## config.mk

```make
export PLATFORM = asap7
export DESIGN_NAME = pipe_skid32_flat
export DESIGN_NICKNAME = d
export VERILOG_FILES = /design/src/rtl/pipe_skid32_if.sv /design/src/rtl/pipe_skid32.sv /design/src/flat_wrapper.sv
export SDC_FILE = /design/constraint.sdc
export NUM_CORES = 1
export LEC_CHECK = 0
export BUFFER_PORTS_ARGS = -buffer_cell BUFx2_ASAP7_75t_R
export CORE_UTILIZATION = 61
export CORNER = BC
export DETAILED_ROUTE_END_ITERATION = 8
export GPL_ROUTABILITY_DRIVEN = 1
export PLACE_DENSITY_LB_ADDON = 0.12
export SETUP_SLACK_MARGIN = 5.0
export SKIP_LAST_GASP = 1
export SLEW_MARGIN = 40
export SYNTH_ARGS = -nofsm -noshare
export SYNTH_HDL_FRONTEND = slang
export SYNTH_SLANG_ARGS = --single-unit
export TNS_END_PERCENT = 1
```

## constraint.sdc

```tcl
# times in ps, capacitances in fF
create_clock -name clk -period 340 [get_ports clk]
set_clock_uncertainty 15 [all_clocks]
set_input_delay 17 -clock clk [delete_from_list [all_inputs] [get_ports clk]]
set_output_delay 17 -clock clk [all_outputs]
set_load 2 [all_outputs]
```

## src/rtl/pipe_skid32_if.sv

```systemverilog
// Valid/ready handshake bundle for pipe_skid32: producer side (in_*) and consumer side (out_*).
interface pipe_skid32_if #(
  parameter int unsigned WIDTH = 32
);
  logic             in_valid;
  logic [WIDTH-1:0] in_data;
  logic             in_ready;
  logic             out_valid;
  logic [WIDTH-1:0] out_data;
  logic             out_ready;

  // The skid block itself: sinks the producer stream, sources the consumer stream.
  modport slave (
    input  in_valid, in_data, out_ready,
    output in_ready, out_valid, out_data
  );

  // Environment side: drives the producer stream and the consumer's ready.
  modport master (
    output in_valid, in_data, out_ready,
    input  in_ready, out_valid, out_data
  );
endinterface

```

## src/rtl/pipe_skid32.sv

```systemverilog
// Two-entry skid-buffered pipeline latch with a registered in_ready; supplies a stage's payload.
module pipe_skid32 #(
  parameter int unsigned WIDTH = 32
) (
  input  logic               clk,
  input  logic               r,
  input  logic               flush,
  pipe_skid32_if.slave       bus
);

  // Encoding is {main_v, skid_v}; 2'b01 is unreachable.
  typedef enum logic [1:0] {
    EMPTY = 2'b00,
    HALF  = 2'b10,
    FULL  = 2'b11
  } state_t;

  state_t           state_q, state_d;
  logic [WIDTH-1:0] main_q, skid_q;
  logic             main_v, skid_v;
  logic             accept, take;
  logic             main_en, main_from_skid, skid_en;

  assign main_v = state_q[1];
  assign skid_v = state_q[0];

  assign bus.out_valid = main_v;
  assign bus.out_data  = main_q;
  assign bus.in_ready  = ~skid_v;

  assign accept = bus.in_valid & ~skid_v;
  assign take   = main_v & bus.out_ready;

  always_ff @(posedge clk or negedge r) begin
    if (!r) state_q <= EMPTY;
    else    state_q <= state_d;
  end

  always_comb begin
    state_d        = state_q;
    main_en        = 1'b0;
    main_from_skid = 1'b0;
    skid_en        = 1'b0;
    case (state_q)
      EMPTY: begin
        if (accept) begin
          main_en = 1'b1;
          state_d = HALF;
        end
      end
      HALF: begin
        if (accept && take) begin
          main_en = 1'b1;
        end else if (accept) begin
          skid_en = 1'b1;
          state_d = FULL;
        end else if (take) begin
          state_d = EMPTY;
        end
      end
      FULL: begin
        if (take) begin
          main_en        = 1'b1;
          main_from_skid = 1'b1;
          state_d        = HALF;
        end
      end
      default: state_d = EMPTY;
    endcase
    // Flush overrides everything: no loads, both entries invalidated.
    if (flush) begin
      state_d = EMPTY;
      main_en = 1'b0;
      skid_en = 1'b0;
    end
  end

  always_ff @(posedge clk or negedge r) begin
    if (!r) begin
      main_q <= '0;
      skid_q <= '0;
    end else begin
      if (main_en) main_q <= main_from_skid ? skid_q : bus.in_data;
      if (skid_en) skid_q <= bus.in_data;
    end
  end

endmodule

```

## src/flat_wrapper.sv

```systemverilog
// flat-port wrapper written by rule: the top's interface ports become plain ports
module pipe_skid32_flat 
#(
  parameter int unsigned WIDTH = 32
)
  (clk, r, flush, bus_in_valid, bus_in_data, bus_out_ready, bus_in_ready, bus_out_valid, bus_out_data);
  pipe_skid32_if #(.WIDTH(WIDTH)) bus_i ();
  input  logic clk;
  input  logic r;
  input  logic flush;
  input wire logic [$bits(bus_i.in_valid)-1:0] bus_in_valid;
  input wire logic [$bits(bus_i.in_data)-1:0] bus_in_data;
  input wire logic [$bits(bus_i.out_ready)-1:0] bus_out_ready;
  output wire logic [$bits(bus_i.in_ready)-1:0] bus_in_ready;
  output wire logic [$bits(bus_i.out_valid)-1:0] bus_out_valid;
  output wire logic [$bits(bus_i.out_data)-1:0] bus_out_data;
  assign bus_i.in_valid = bus_in_valid;
  assign bus_i.in_data = bus_in_data;
  assign bus_i.out_ready = bus_out_ready;
  assign bus_in_ready = bus_i.in_ready;
  assign bus_out_valid = bus_i.out_valid;
  assign bus_out_data = bus_i.out_data;
  pipe_skid32 #(.WIDTH(WIDTH)) u_core (.clk(clk), .r(r), .flush(flush), .bus(bus_i));
endmodule
```

## asap7_excerpts/config.mk

```make
# From asap7/config.mk (excerpt)
# The design's config.mk overrides what is set with ?=.
export DONT_USE_CELLS          = *x1p*_ASAP7* *xp*_ASAP7*
export DONT_USE_CELLS          += SDF* ICG*
export IO_PLACER_H             ?= M4
export IO_PLACER_V             ?= M5
export MIN_ROUTING_LAYER       ?= M2
export MIN_CLK_ROUTING_LAYER   ?= M4
export MAX_ROUTING_LAYER       ?= M7
```

## asap7_excerpts/tech.lef

```lef
# From asap7/lef/asap7_tech_1x_201209.lef (excerpt)
LAYER M2
  TYPE ROUTING ;
  DIRECTION HORIZONTAL ;
  WIDTH 0.018 ;
  PITCH 0.045 0.036 ;
END M2
LAYER M3
  TYPE ROUTING ;
  DIRECTION VERTICAL ;
  PITCH 0.036 ;
  WIDTH 0.018 ;
END M3
LAYER M4
  TYPE ROUTING ;
  DIRECTION HORIZONTAL ;
  PITCH 0.048 ;
  WIDTH 0.024 ;
END M4
LAYER M5
  TYPE ROUTING ;
  DIRECTION VERTICAL ;
  PITCH 0.048 ;
  WIDTH 0.024 ;
END M5
LAYER M6
  TYPE ROUTING ;
  DIRECTION HORIZONTAL ;
  PITCH 0.064 ;
  WIDTH 0.032 ;
END M6
LAYER M7
  TYPE ROUTING ;
  DIRECTION VERTICAL ;
  PITCH 0.064 ;
  WIDTH 0.032 ;
  TYPE ROUTING ;
  DIRECTION VERTICAL ;
END M7
# From asap7/lef/asap7sc7p5t_28_R_1x_220121a.lef (excerpt)
SITE asap7sc7p5t
  CLASS CORE ;
  SIZE 0.054 BY 0.270 ;
END asap7sc7p5t
```

## asap7_excerpts/setRC.tcl

```tcl
# From asap7/setRC.tcl (excerpt)
# kohm/um and fF/um, for estimates until the routed wires are extracted.
set_layer_rc -layer M2 -resistance 4.62311E-02 -capacitance 1.84542E-01
set_layer_rc -layer M3 -resistance 3.63251E-02 -capacitance 1.53955E-01
set_layer_rc -layer M4 -resistance 2.03083E-02 -capacitance 1.89434E-01
set_layer_rc -layer M5 -resistance 1.93005E-02 -capacitance 1.71593E-01
set_layer_rc -layer M6 -resistance 1.18619E-02 -capacitance 1.76146E-01
set_layer_rc -layer M7 -resistance 1.25311E-02 -capacitance 1.47030E-01
set_wire_rc -signal -resistance 3.23151E-02 -capacitance 1.73323E-01
set_wire_rc -clock -resistance 5.13971E-02 -capacitance 1.44549E-01
```

## asap7_excerpts/cells.lib

```liberty
/* Parts of the Liberty data used for synthesis and timing (excerpt, values as in the source).
   Cells: for some kinds of gate, the type with the most instances after synthesis (run 1). It also
   covers part of the worst setup path after synthesis (run 1). Some of that path's arcs have their
   delay table, with only the index points near the path's slews and loads. Where several tables fit
   an arc's edges, the slowest sets its delay; tables that set no delay on this path are left out.
   The other tables are samples, cut to their first index points. All files have the units and
   conditions of the first. Other cells, attributes and tables are omitted. */
/* asap7/lib/NLDM/asap7sc7p5t_AO_RVT_FF_nldm_211120.lib.gz */
library (asap7sc7p5t_AO_RVT_FF_nldm_211120) {
  delay_model : table_lookup;
  capacitive_load_unit (1,ff);
  leakage_power_unit : "1pW";
  time_unit : "1ps";
  voltage_unit : "1V";
  input_threshold_pct_fall : 50;
  input_threshold_pct_rise : 50;
  nom_temperature : 0;
  nom_voltage : 0.77;
  output_threshold_pct_fall : 50;
  output_threshold_pct_rise : 50;
  slew_lower_threshold_pct_fall : 10;
  slew_lower_threshold_pct_rise : 10;
  slew_upper_threshold_pct_fall : 90;
  slew_upper_threshold_pct_rise : 90;
  operating_conditions (PVT_0P77V_0C) {
    process : 1;
    temperature : 0;
    voltage : 0.77;
  }
  lu_table_template (delay_template_7x7_x1) {
    variable_1 : input_net_transition;
    variable_2 : total_output_net_capacitance;
  }
  cell (AOI21x1_ASAP7_75t_R) {
    area : 0.11664;
    pin (Y) {
      direction : output;
      function : "(!A1 * !B) + (!A2 * !B)";
      timing () {
        related_pin : "B";
        timing_sense : negative_unate;
        timing_type : combinational;
        when : "(A1 * !A2)";
        cell_rise (delay_template_7x7_x1) {
          index_1 ("5, 10");
          index_2 ("0.36, 0.72");
          values ( \
            "6.58224, 7.57425", \
            "8.05003, 9.04459" \
          );
        }
      }
    }
    pin (A1) {
      direction : input;
      capacitance : 1.23979;
    }
    pin (A2) {
      direction : input;
      capacitance : 1.08977;
    }
    pin (B) {
      direction : input;
      capacitance : 1.24162;
    }
  }
}
/* asap7/lib/NLDM/asap7sc7p5t_INVBUF_RVT_FF_nldm_220122.lib.gz */
library (asap7sc7p5t_INVBUF_RVT_FF_nldm_211120) {
  lu_table_template (delay_template_7x7_x1) {
    variable_1 : input_net_transition;
    variable_2 : total_output_net_capacitance;
  }
  cell (BUFx2_ASAP7_75t_R) {
    area : 0.0729;
    pin (Y) {
      direction : output;
      function : "A";
      timing () {
        related_pin : "A";
        timing_sense : positive_unate;
        timing_type : combinational;
        cell_fall (delay_template_7x7_x1) {
          index_1 ("5, 10, 20");
          index_2 ("2.88, 5.76, 11.52, 23.04");
          values ( \
            "15.6055, 19.421, 26.363, 39.8217", \
            "17.2451, 21.0313, 27.9712, 41.4448", \
            "20.3794, 24.1683, 31.066, 44.5322" \
          );
        }
      }
    }
    pin (A) {
      direction : input;
      capacitance : 0.577042;
    }
  }
  cell (INVx1_ASAP7_75t_R) {
    area : 0.04374;
    leakage_power () {
      value : 32.6162;
    }
    pin (Y) {
      direction : output;
      function : "!A";
    }
    pin (A) {
      direction : input;
      capacitance : 0.683716;
    }
  }
}
/* asap7/lib/NLDM/asap7sc7p5t_OA_RVT_FF_nldm_211120.lib.gz */
library (asap7sc7p5t_OA_RVT_FF_nldm_211120) {
  lu_table_template (delay_template_7x7_x1) {
    variable_1 : input_net_transition;
    variable_2 : total_output_net_capacitance;
  }
  power_lut_template (power_template_7x7_x1) {
    variable_1 : input_transition_time;
    variable_2 : total_output_net_capacitance;
  }
  cell (OA21x2_ASAP7_75t_R) {
    area : 0.10206;
    leakage_power () {
      value : 118.393;
    }
    pin (Y) {
      direction : output;
      function : "(A1 * B) + (A2 * B)";
      timing () {
        related_pin : "A2";
        timing_sense : positive_unate;
        timing_type : combinational;
        cell_fall (delay_template_7x7_x1) {
          index_1 ("10, 20");
          index_2 ("1.44, 2.88");
          values ( \
            "18.2879, 20.7219", \
            "21.2878, 23.7336" \
          );
        }
      }
      internal_power () {
        related_pin : "B";
        when : "(!A1 * A2)";
        rise_power (power_template_7x7_x1) {
          index_1 ("5, 10, 20");
          index_2 ("1.44, 2.88");
          values ( \
            "0.2211, 0.231332", \
            "0.215092, 0.224645", \
            "0.210249, 0.217085" \
          );
        }
      }
    }
    pin (A1) {
      direction : input;
      capacitance : 0.618357;
    }
    pin (A2) {
      direction : input;
      capacitance : 0.64849;
    }
    pin (B) {
      direction : input;
      capacitance : 0.636321;
    }
  }
}
/* asap7/lib/NLDM/asap7sc7p5t_SEQ_RVT_FF_nldm_220123.lib */
library (asap7sc7p5t_SEQ_RVT_FF_nldm_220123) {
  lu_table_template (delay_template_7x7) {
    variable_1 : input_net_transition;
    variable_2 : total_output_net_capacitance;
  }
  power_lut_template (passive_power_template_7x1) {
    variable_1 : input_transition_time;
  }
  cell (DFFASRHQNx1_ASAP7_75t_R) {
    area : 0.37908;
    leakage_power () {
      value : 190.671;
    }
    pin (QN) {
      direction : output;
      function : "IQN";
      timing () {
        related_pin : "CLK";
        timing_sense : non_unate;
        timing_type : rising_edge;
        cell_fall (delay_template_7x7) {
          index_1 ("5, 10, 20");
          index_2 ("2.88, 5.76");
          values ( \
            "46.7566, 56.3899", \
            "48.2945, 57.9249", \
            "51.0991, 60.73" \
          );
        }
      }
    }
    pin (CLK) {
      direction : input;
      capacitance : 0.503152;
      internal_power () {
        when : "(!D * !RESETN * !SETN * !QN)";
        rise_power (passive_power_template_7x1) {
          index_1 ("5, 10");
          values ( \
            "0.3345, 0.32966" \
          );
        }
      }
    }
    pin (D) {
      direction : input;
      capacitance : 0.623429;
    }
    pin (RESETN) {
      direction : input;
      capacitance : 0.802909;
    }
    pin (SETN) {
      direction : input;
      capacitance : 1.16446;
    }
    ff (IQN,IQNN) {
      clear : "!SETN";
      clocked_on : "CLK";
      next_state : "!D";
      preset : "!RESETN";
    }
  }
}
```

The excerpt's cells in the synthesized netlist (run 1)
{"cell": "OA21x2", "count": 97, "total_area_um2": 9.900}
{"cell": "INVx1", "count": 68, "total_area_um2": 2.974}
{"cell": "DFFASRHQNx1", "count": 66, "total_area_um2": 25.019}
{"cell": "AOI21x1", "count": 34, "total_area_um2": 3.966}
{"cell": "BUFx2", "count": 16, "total_area_um2": 1.166}
{"cell": "other types (11)", "count": 88, "total_area_um2": 8.938}
{"cell": "all cells", "count": 369, "total_area_um2": 51.963}

Cell delays on the worst setup path before layout (run 1)
Ideal clock, no wire load.
{"block": "synth_path_start", "path_kind": "reg2reg", "launch_clk_at_ps": 0.0}
{"cell": "DFFASRHQNx1", "pins": "CLK to QN", "edges": "rise to fall", "in_slew_ps": 0.0, "fanout": 3, "output_load_fF": 3.74, "arc_delay_ps": 48.1}
{"cell": "BUFx3", "pins": "A to Y", "edges": "fall to fall", "in_slew_ps": 30.9, "fanout": 10, "output_load_fF": 6.65, "arc_delay_ps": 24.6}
{"cell": "AO21x1", "pins": "A1 to Y", "edges": "fall to fall", "in_slew_ps": 14.8, "fanout": 1, "output_load_fF": 0.58, "arc_delay_ps": 16.7}
{"cell": "BUFx2", "pins": "A to Y", "edges": "fall to fall", "in_slew_ps": 6.7, "fanout": 6, "output_load_fF": 5.25, "arc_delay_ps": 19.3}
{"cell": "BUFx2", "pins": "A to Y", "edges": "fall to fall", "in_slew_ps": 16.1, "fanout": 10, "output_load_fF": 6.48, "arc_delay_ps": 23.8}
{"cell": "OA21x2", "pins": "A2 to Y", "edges": "fall to fall", "in_slew_ps": 19.1, "fanout": 1, "output_load_fF": 1.24, "arc_delay_ps": 20.7}
{"cell": "AOI21x1", "pins": "B to Y", "edges": "fall to rise", "in_slew_ps": 7.8, "fanout": 1, "output_load_fF": 0.62, "arc_delay_ps": 8.1}
{"block": "synth_path_end", "arrival_ps": 161.3, "required_ps": 309.9, "path_slack_ps": 148.7}

==> out/qor.txt, run 1 <==
Placed Area - 59.31 um^2
crit path launch - u_core.state_q[0]
layout filler cell count - 374
post-CTS setup buffer count - 0
final HPWL from detailed placement - 652.8 um
Max Fanout on Critical Path - 24
# DRC - 0
unrepaired setup endpoints after global routing - false
initial DRC count - 99
CTS sink count - 66
Slew Limit Fails - 0
DRT Wirelength - 1.133 mm
final global-route overflow total - 0
drt first pass iters - 5
Root Driver - BUFx2
Netlist cell types - 16
dominant cells by area after synthesis - DFFASRHQNx1, OA21x2, AOI21x1
post-synthesis adder-cell area fraction - 0%
Mapped Cells - 369
Die H - 11.23 um
Design Area, Final - 68.92 um^2
CP endpoint kind - flip-flop
Max Cap Violations - 0
XOR/XNOR Fraction of Synth Area - 0%
Final Util - 84.26%
WS Path Type - flip-flop to flip-flop
# port buffers - 70
Post-DRT Antenna Nets - 0
first-pass GRT wire length - 1.884 mm
Clock Latency Late Sink - 45 ps
most frequent cells after synthesis - OA21x2, INVx1, DFFASRHQNx1
I/O pins - 71
worst hold slack - 2.689 ps
Reg area - 25.02 um^2
Yosys top cell area share - 48.15%
final setup TNS - 0 ps
Worst-Margin Slew - 175.0 ps
CP arrival - 293 ps
Final setup viols - 0
HP Class - input pin to flip-flop
synthesized flop and latch total - 66
TritonCTS clock tree - built
initial core utilization - 63.53%
Clk pin slew, worst setup/hold paths - 23 ps
synthesized area - 51.96 um^2
Vias - 4191
vias in the first global route - 4053
Core ar. - 81.79 um^2
clk buf depth - 2
fraction of the mapped netlist area in compound gates - 27.02%
period utilization - 81.31%
largest net degree at the start of global routing - 48
mean routed wirelength per cell - 1.684 um
Top FF cell, synth - DFFASRHQNx1
Synth Warn # - 1
share of layout cells above drive strength 1 - 49.92%
Seq/Total Area, Yosys - 48.15%
Slew HR - 45.30%
cell with the most instances after synthesis - OA21x2
CTS Buf Count - 9
Worst setup SP type - flip-flop
DIE AREA - 126.1 um^2
worst reg2reg path startpoint - u_core.state_q[0]
GP Congestion - 0.5625
Layout area overhead - 32.63%
Peak VDD IR - 4082 uV
row count - 33
pwr/cell area - 12900 nW/um^2
hold buffer count at CTS - 111
# H-tree levels - 3
Final Hold Fails - 0
simple-gate share of the synthesized area - 12.79%
CTS-repair resized insts - 0
global-route usage over all layers - 11.51%
area leader, netlist - DFFASRHQNx1
Worst R2R Setup Slack - 64 ps
hold path startpoint - bus_out_ready
largest family of logic cells by synthesized area - compound AO/OA/AOI/OAI gates
minimum clock period - 276.4 ps
Die Wd - 11.23 um
diode count - 0
pre-CTS setup slack - 87.14 ps
ys async rst share - 100.0%
net count reported at finish - 640
fmax - 3.617 GHz
status - finished, final reports clean
fin worst setup slack - 63.56 ps
LEAKAGE - 33.85 nW
Mapped Avg Cell Area - 0.1408 um^2
Req. time, crit path - 356 ps
area of the multi-input gates - 20.69 um^2
Vias/cell - 6.227
-- critical path, cell delays in order, from the launching register on --
cell and delay [ps]:
DFFASRHQNx1 82, NAND2x1 31, OR2x2 44, BUFx3 42, OA21x2 24, BUFx2 13
-- logic make-up after synthesis --
group,count (synthesis)
AND/OR/NAND/NOR,70
buffers and inverters,99
AO/OA/AOI/OAI,133
flip-flops,66
other,1
-- report_power, final --
| group | internal (mW) | total [mW] | switching (mW) |
|---|---|---|---|
| Combinational | 0.169 | 0.299 | 0.130 |
| Clock | 0.0967 | 0.198 | 0.102 |
| Sequential | 0.350 | 0.392 | 0.0419 |
-- cells in the final DEF, fill, tap and decap left out --
cell type	Yosys	final
AND3x1	1	1
OR2x2	1	1
AOI21x1	34	34
NAND2x1	34	34
INVx1	68	68
TIEHIx1	1	66
BUFx12	0	2
NOR2x2	1	1
AO21x1	2	2
DFFASRHQNx1	66	66
OR3x1	1	1
OA21x2	97	97
BUFx8	0	1
BUFx3	10	9
BUFx2	16	191
INVx3	0	1
OR4x1	32	32
-- area by class of cell --
class | instances | share of cell area [%]
well taps | 66 | 2.792
flip-flops and latches | 66 | 36.30
clock inverters | 1 | 0.1058
multi-input cells | 203 | 30.02
clock buffers | 14 | 2.094
repair buffers | 189 | 20.18
inverters | 68 | 4.316
tie cells | 66 | 4.189
-- per-stage QoR --
| stage | power [mW] | std cells |
|---|---|---|
| after floorplan | 0.5804 | 434 |
| after global placement | 0.6363 | 547 |
| after detailed placement | 0.6395 | 547 |
| after CTS | 0.8850 | 673 |
| after global routing | 0.9146 | 673 |
| final | 0.8893 | 673 |
-- state kept, by name, summed over array words and instances (netlist names) --
register	flops
u_core.bus.out_data	32
u_core.skid_q	32
u_core.state_q	2
-- per-layer routing --
metal	routed length, um	track usage [%]
M2	359	25.81
M3	566	23.78
M4	167	3.389
M5	39	3.418
M6	0	0
M7	0	0
-- final timing paths --
path	endpoint	cells past startpoint
worst max-delay path	u_core.skid_q[17]	5
worst min-delay path	u_core.state_q[1]	5
worst max register to register	u_core.skid_q[17]	5
worst min register to register	u_core.bus.out_data[10]	2
max in group asynchronous	u_core.bus.out_data[26]	5
min in group asynchronous	u_core.state_q[0]	5
No activity file was read; power rests on OpenSTA's default activity.
==> run 2: changes to the inputs <==
CORE_UTILIZATION = 57   (was 61)
clock period = 270 ps   (was 340 ps; I/O delays follow)
==> run 2 against run 1 <==
Compared with the run above:
- the run now ends with hold timing unresolved
- final cell count is 1.8% higher
- clock-buffer cell count is 1 higher
- first-iteration DRC count is 12% lower
- maximum frequency is 24% higher
- total power is 30% higher
- flip-flop and latch count stayed put
- worst hold slack worse by 2.9 ps
- core utilization is 6.1 points lower
- critical endpoint is now u_core.bus.out_data[24]
- largest cell class unchanged
- highest routed layer unchanged
==> out/qor.txt, run 2 (synthesis gave the netlist of run 1 again) <==
status - complete, but fails checks
failing checks - hold timing
post-CTS setup buffer count - 0 (unchanged)
initial core utilization - 57.86% (-5.7 points)
Worst-Margin Slew - 130.4 ps (-44.68 ps)
M2 Track Usage GR - 20.92% (-4.9 points)
first-pass GRT wire length - 1.857 mm (-1.4%)
final setup TNS - 0 ps (unchanged)
Req. time, crit path - 285 ps (-72 ps)
Vias/cell - 6.020 (-3.3%)
Peak VDD IR - 4652 uV (+14%)
worst hold slack - -0.2200 ps (-2.909 ps)
Most Frequent Cell on Critical Path - BUFx3
final HPWL from detailed placement - 679.1 um (+4.0%)
HP Class - input pin to async pin
Clk pwr share - 24.5% (+2.2 points)
drt first pass iters - 4 (-1)
Design Area, Final - 70.17 um^2 (+1.8%)
M4 usage - 2.765% (-0.62 points)
reg-to-reg critical path endpoint - u_core.bus.out_data[24]
M4 wire len - 115 um (-31%)
LEAKAGE - 35.16 nW (+3.9%)
CTS sink count - 66 (unchanged)
unrepaired setup endpoints after global routing - false
Core ar. - 89.81 um^2 (+9.8%)
leading cell types in the layout, fill and taps excluded - BUFx2, OA21x2, INVx1, DFFASRHQNx1, TIEHIx1
GP Congestion - 0.5404 (-3.9%)
clk buf depth - 2 (unchanged)
CTS Buf Count - 9 (unchanged)
mean routed wirelength per cell - 1.606 um (-4.6%)
Final setup viols - 0 (unchanged)
period utilization - 82.49% (+1.2 points)
internal power - 0.8124 mW (+32%)
Placed Area - 60.08 um^2 (+1.3%)
Layout area overhead - 35.05%
Power, Total - 1.155 mW (+30%)
pwr/cell area - 16460 nW/um^2 (+28%)
CP arrival - 238 ps (-55 ps)
# H-tree levels - 3 (unchanged)
Post-DRT Antenna Nets - 0 (unchanged)
Slew HR - 59.26% (+14 points)
initial DRC count - 87 (-12%)
Clock Latency Late Sink - 45 ps (about the same)
vias in the first global route - 4221 (+4.1%)
Reg power frac - 42.8% (-1.3 points)
commonest non-fill, non-tap cell in the layout - BUFx2
# port buffers - 70 (unchanged)
Die H - 11.55 um (+2.8%)
routing usage on M3 - 23.43% (-0.36 points)
Root Driver - BUFx2
I/O pins - 71 (unchanged)
TritonCTS clock tree - built
Final Hold Fails - 2 (+2)
WS Path Type - flip-flop to flip-flop
net count reported at finish - 648 (+1.3%)
Worst R2R Setup Slack - 47 ps (-16 ps)
Die Wd - 11.55 um (+2.8%)
largest net degree at the start of global routing - 38 (-21%)
CP Cell Sequence - BUFx3, INVx1, AND3x1, BUFx3, OA21x2, AOI21x1
Vias - 4124 (-1.6%)
minimum clock period - 222.7 ps (-53.72 ps)
FF-to-FF path depth - 6 (+1)
CP delay by family, top - buffers and inverters
Slew Limit Fails - 0 (unchanged)
CTS-repair resized insts - 0 (unchanged)
DRT Wirelength - 1.100 mm (-2.9%)
CP endpoint kind - flip-flop
switching pwr - 0.3429 mW (+25%)
WL M3 - 596 um (+5.3%)
Clk pin slew, worst setup/hold paths - 25 ps (+2 ps)
# DRC - 0 (unchanged)
CP peak stage delay - 47 ps (-36 ps)
diode count - 0 (unchanged)
Max Cap Violations - 0 (unchanged)
row count - 35 (+6.1%)
M2 Wirelength - 348 um (-3.1%)
share of layout cells above drive strength 1 - 50.57% (+0.65 points)
Max Fanout on Critical Path - 36 (+50%)
final global-route overflow total - 0 (unchanged)
global-route usage over all layers - 10.38% (-1.1 points)
Placed Cells incl. Taps - 556 (+1.6%)
Worst setup SP type - flip-flop
combinational share of power - 32.7% (-0.9 points)
DIE AREA - 133.3 um^2 (+5.7%)
crit path buf inv count - 3 (+1)
final cell count without fillers - 685 (+1.8%)
switching share of power - 29.68% (-1.1 points)
fmax - 4.490 GHz (+24%)
Worst path slowest cell - DFFASRHQNx1
GR peak layer - M3
worst reg2reg path startpoint - u_core.state_q[1]
==> run 2: cell count changes in the layout (fill, tap and decap cells not counted) <==
cell    change
BUFx12      +1
BUFx2       +3
BUFx6f      +4
BUFx8       +1
INVx3       -1
==> run 2: metrics by stage <==
step,setup slack (ps),hold WS [ps],util (%)
after floorplan,78.69,-18.40,-
after global placement,62.48,7.482,66.90
after detailed placement,58.87,9.371,66.90
after CTS,54.21,0.01146,77.97
after global routing,44.11,0.1678,78.13
final,47.28,-0.2200,78.13
==> run 2: per-layer routing <==
metal / up-vias / share of wire, %
M7: - / 0
M6: 0 / 0
M5: 0 / 3.5
M4: 48 / 10
M3: 275 / 54
M1: 1626 / -
M2: 2175 / 32
==> run 2: repair_timing <==
action / CTS / global route
hold endpoints to repair: 103 / 3
endpoints found under the setup margin: 0 / 0
hold buffers: 112 / 2
==> run 2: worst max path at each step <==
stage                      startpoint                      end  slack [ps]  depth (start not counted)
floorplan           u_core.state_q[0]   u_core.bus.out_data[0]          79                          6
global placement    u_core.state_q[0]   u_core.bus.out_data[6]          62                          6
detailed placement  u_core.state_q[1]   u_core.bus.out_data[6]          59                          6
CTS                 u_core.state_q[1]   u_core.bus.out_data[5]          54                          6
global route        u_core.state_q[1]   u_core.bus.out_data[5]          44                          6
finish              u_core.state_q[1]  u_core.bus.out_data[24]          47                          6
==> run 2: cell type report <==
class	instances	area, um^2
Tap cell	70	2.041
Inverter	68	2.974
Clock buffer	15	1.779
Timing Repair Buffer	197	14.78
Tie cell	66	2.887
Sequential cell	66	25.02
Multi-Input combinational cell	203	20.69
Fill cell	467	19.64
==> run 2: worst register-to-register path, stage by stage, from the launching register on <==
cell,delay [ps]
DFFASRHQNx1,47
BUFx3,39
INVx1,16
AND3x1,15
BUFx3,29
OA21x2,38
AOI21x1,9
==> run 2: power groups by stage <==
stage,registers [mW],clock network (mW),logic (mW)
floorplan,0.495,0,0.236
global placement,0.504,0,0.300
detailed placement,0.504,0,0.305
CTS,0.494,0.283,0.375
global route,0.498,0.293,0.396
finish,0.494,0.283,0.378
==> run 3: changes to the inputs <==
ABC_AREA = 1   (was not set)
CORE_UTILIZATION = 52   (was 57)
clock period = 185 ps   (was 270 ps; I/O delays follow)
==> run 3 against run 2 <==
Compared with the run above:
- the run ends with setup timing unresolved
- sequential share of layout area decreased by 3.1 points
- sequential power increased by 68%
- core utilization decreased by 3.2 points
- critical endpoint is now u_core.skid_q[15]
- largest cell class unchanged
==> out/qor.txt, run 3 <==
status - complete, but fails checks
failing checks - setup timing
commonest non-fill, non-tap cell in the layout - BUFx2
WL M3 - 554 um (-7.0%)
Top FF cell, synth - DFFASRHQNx1
worst hold slack - 3.477 ps (+3.697 ps)
Clk pin slew, worst setup/hold paths - 24 ps (about the same)
post-synthesis adder-cell area fraction - 0% (unchanged)
Slew Limit Fails - 0 (unchanged)
drt first pass iters - 4 (unchanged)
# DRC - 0 (unchanged)
Mapped Cells - 406 (+10%)
cell with the most instances after synthesis - OAI21x1
diode count - 0 (unchanged)
row count - 37 (+5.7%)
M4 wire len - 109 um (-5.2%)
# port buffers - 70 (unchanged)
XOR/XNOR Fraction of Synth Area - 0.2899% (+0.29 points)
# H-tree levels - 3 (unchanged)
initial DRC count - 38 (-56%)
Worst setup SP type - flip-flop
leading cell types in the layout, fill and taps excluded - BUFx2, OAI21x1, INVx1
Worst-Margin Slew - 159.1 ps (+28.68 ps)
crit path buf inv count - 1 (-2)
CP Cell Sequence - NOR2x2, NAND2x2, BUFx6f, NAND2x1, OAI21x1
layout filler cell count - 546 (+17%)
Peak VDD IR - 10520 uV (+130%)
Top Metal Used - M5
CP endpoint kind - flip-flop
most frequent cells after synthesis - OAI21x1, INVx1, NAND2x1
pwr/cell area - 28110 nW/um^2 (+71%)
fmax - 5.331 GHz (+19%)
minimum clock period - 187.6 ps (-35.15 ps)
Core ar. - 102.5 um^2 (+14%)
Final setup viols - 4 (+4)
net count reported at finish - 722 (+11%)
synthesized area - 55.32 um^2 (+6.5%)
HP Class - input pin to flip-flop
GP Congestion - 0.5218 (-3.4%)
Yosys top cell area share - 45.23% (-2.9 points)
CP delay by family, top - flip-flops
mean routed wirelength per cell - 1.385 um (-14%)
largest net degree at the start of global routing - 67 (+76%)
fin worst setup slack - -2.570 ps (-49.85 ps)
Slew HR - 50.30% (-9.0 points)
LEAKAGE - 35.31 nW (+0.41%)
Max Fanout on Critical Path - 27 (-25%)
Mapped Avg Cell Area - 0.1362 um^2 (-3.2%)
ys async rst share - 100.0% (unchanged)
synthesized flop and latch total - 66 (unchanged)
initial core utilization - 53.97% (-3.9 points)
Die H - 12.31 um (+6.6%)
Req. time, crit path - 202 ps (-83 ps)
Vias - 4274 (+3.6%)
share of layout cells above drive strength 1 - 36.87% (-14 points)
DRT Wirelength - 1.057 mm (-3.9%)
M2 Wirelength - 347 um (-0.29%)
Root Driver - BUFx2
Clock Latency Late Sink - 45 ps (about the same)
I/O pins - 71 (unchanged)
Reg area - 25.02 um^2 (unchanged)
Post-DRT Antenna Nets - 0 (unchanged)
final HPWL from detailed placement - 687.1 um (+1.2%)
TritonCTS clock tree - built
DIE AREA - 151.6 um^2 (+14%)
final global-route overflow total - 0 (unchanged)
Max Cap Violations - 0 (unchanged)
area leader, netlist - DFFASRHQNx1
clk buf depth - 2 (unchanged)
Layout area overhead - 38.80%
Final Hold Fails - 0 (-2)
Seq/Total Area, Yosys - 45.23% (-2.9 points)
unrepaired setup endpoints after global routing - true
period utilization - 101.4% (+19 points)
Power, Total - 2.159 mW (+87%)
vias in the first global route - 4177 (-1.0%)
CP arrival - 204 ps (-33 ps)
first-pass GRT wire length - 1.785 mm (-3.9%)
global-route usage over all layers - 9.027% (-1.4 points)
CTS Buf Count - 9 (unchanged)
Vias/cell - 5.602 (-7.0%)
Synth Warn # - 1 (unchanged)
CTS sink count - 66 (unchanged)
area of the multi-input gates - 23.01 um^2 (+11%)
WS Path Type - flip-flop to flip-flop
simple-gate share of the synthesized area - 13.36% (+0.57 points)
Worst path slowest cell - DFFASRHQNx1
CP peak stage delay - 59 ps (+12 ps)
dominant cells by area after synthesis - DFFASRHQNx1, OAI21x1, NAND2x1
Die Wd - 12.31 um (+6.6%)
Netlist cell types - 23 (+7)
fraction of the mapped netlist area in compound gates - 27.83% (+0.81 points)
largest family of logic cells by synthesized area - compound AO/OA/AOI/OAI gates
==> run 3: timing repair <==
| action | CTS | global route |
|---|---|---|
| resized for setup | 1 | 6 |
| hold buffers | 126 | 11 |
| setup buffers | 1 | 2 |
| pin swaps | 0 | 2 |
| setup endpoints to repair | 20 | 62 |
| hold endpoints to repair | 132 | 12 |
==> run 3: cell families (layout without fill, tap and decap cells) <==
| kind of cell | Yosys count | count (layout) |
|---|---|---|
| AO/OA/AOI/OAI | 132 | 132 |
| XOR/XNOR | 1 | 1 |
| buffers and inverters | 126 | 344 |
| flip-flops | 66 | 66 |
| other | 1 | 66 |
| AND/OR/NAND/NOR | 80 | 80 |
==> run 3: worst reg2reg max path: cells and delay by family (launching register included) <==
family | cells | stage delay (ps)
compound gates | 1 | 8
flops | 1 | 59
simple gates | 3 | 72
buf+inv | 1 | 21
==> run 3: final timing paths <==
path                                         start                 endpoint  slack (ps)  depth (start not counted)
max reg2reg                      u_core.state_q[1]        u_core.skid_q[15]          -3                          5
max in group asynchronous                        r   u_core.bus.out_data[2]         100                          5
min                                   bus_in_valid        u_core.state_q[0]           3                          6
max                              u_core.state_q[1]        u_core.skid_q[15]          -3                          5
min in group asynchronous                        r  u_core.bus.out_data[23]          12                          5
min reg2reg                u_core.bus.out_data[20]  u_core.bus.out_data[20]          30                          3
==> run 3: cell type report <==
cell class / count / area share [%]
Clock buffer: 14 / 1.880
Clock inverter: 1 / 0.09495
Inverter: 100 / 5.735
Multi-Input combinational cell: 213 / 29.97
Sequential cell: 66 / 32.59
Tap cell: 74 / 2.810
Tie cell: 66 / 3.760
Timing Repair Buffer: 229 / 23.17
==> run 3: per-layer routing <==
metal | vias to the layer above | global-route usage (%)
M7 | - | 0
M6 | 0 | 0
M5 | 0 | 3.527
M4 | 53 | 2.830
M3 | 224 | 19.70
M2 | 2274 | 17.99
M1 | 1723 | -
==> run 3: metrics by stage <==
step / cell area, um^2 / std cells / setup slack, ps / utilization [%] / TNS, ps
final: 76.78 / 763 / -2.570 / 74.91 / -5.422
after global routing: 76.78 / 763 / -4.595 / 74.91 / -22.24
after CTS: 75.50 / 750 / 1.638 / 73.66 / 0
after detailed placement: 64.69 / 608 / 6.129 / 63.12 / 0
after global placement: 64.69 / 608 / 10.42 / 63.12 / 0
after floorplan: 58.16 / 471 / -1.744 / - / -52.32
==> run 3: power by group <==
group	internal (mW)	total [mW]	switching, mW
clock network	0.178	0.366	0.188
registers	0.767	0.830	0.0631
logic	0.374	0.963	0.588
total	1.32	2.16	0.840
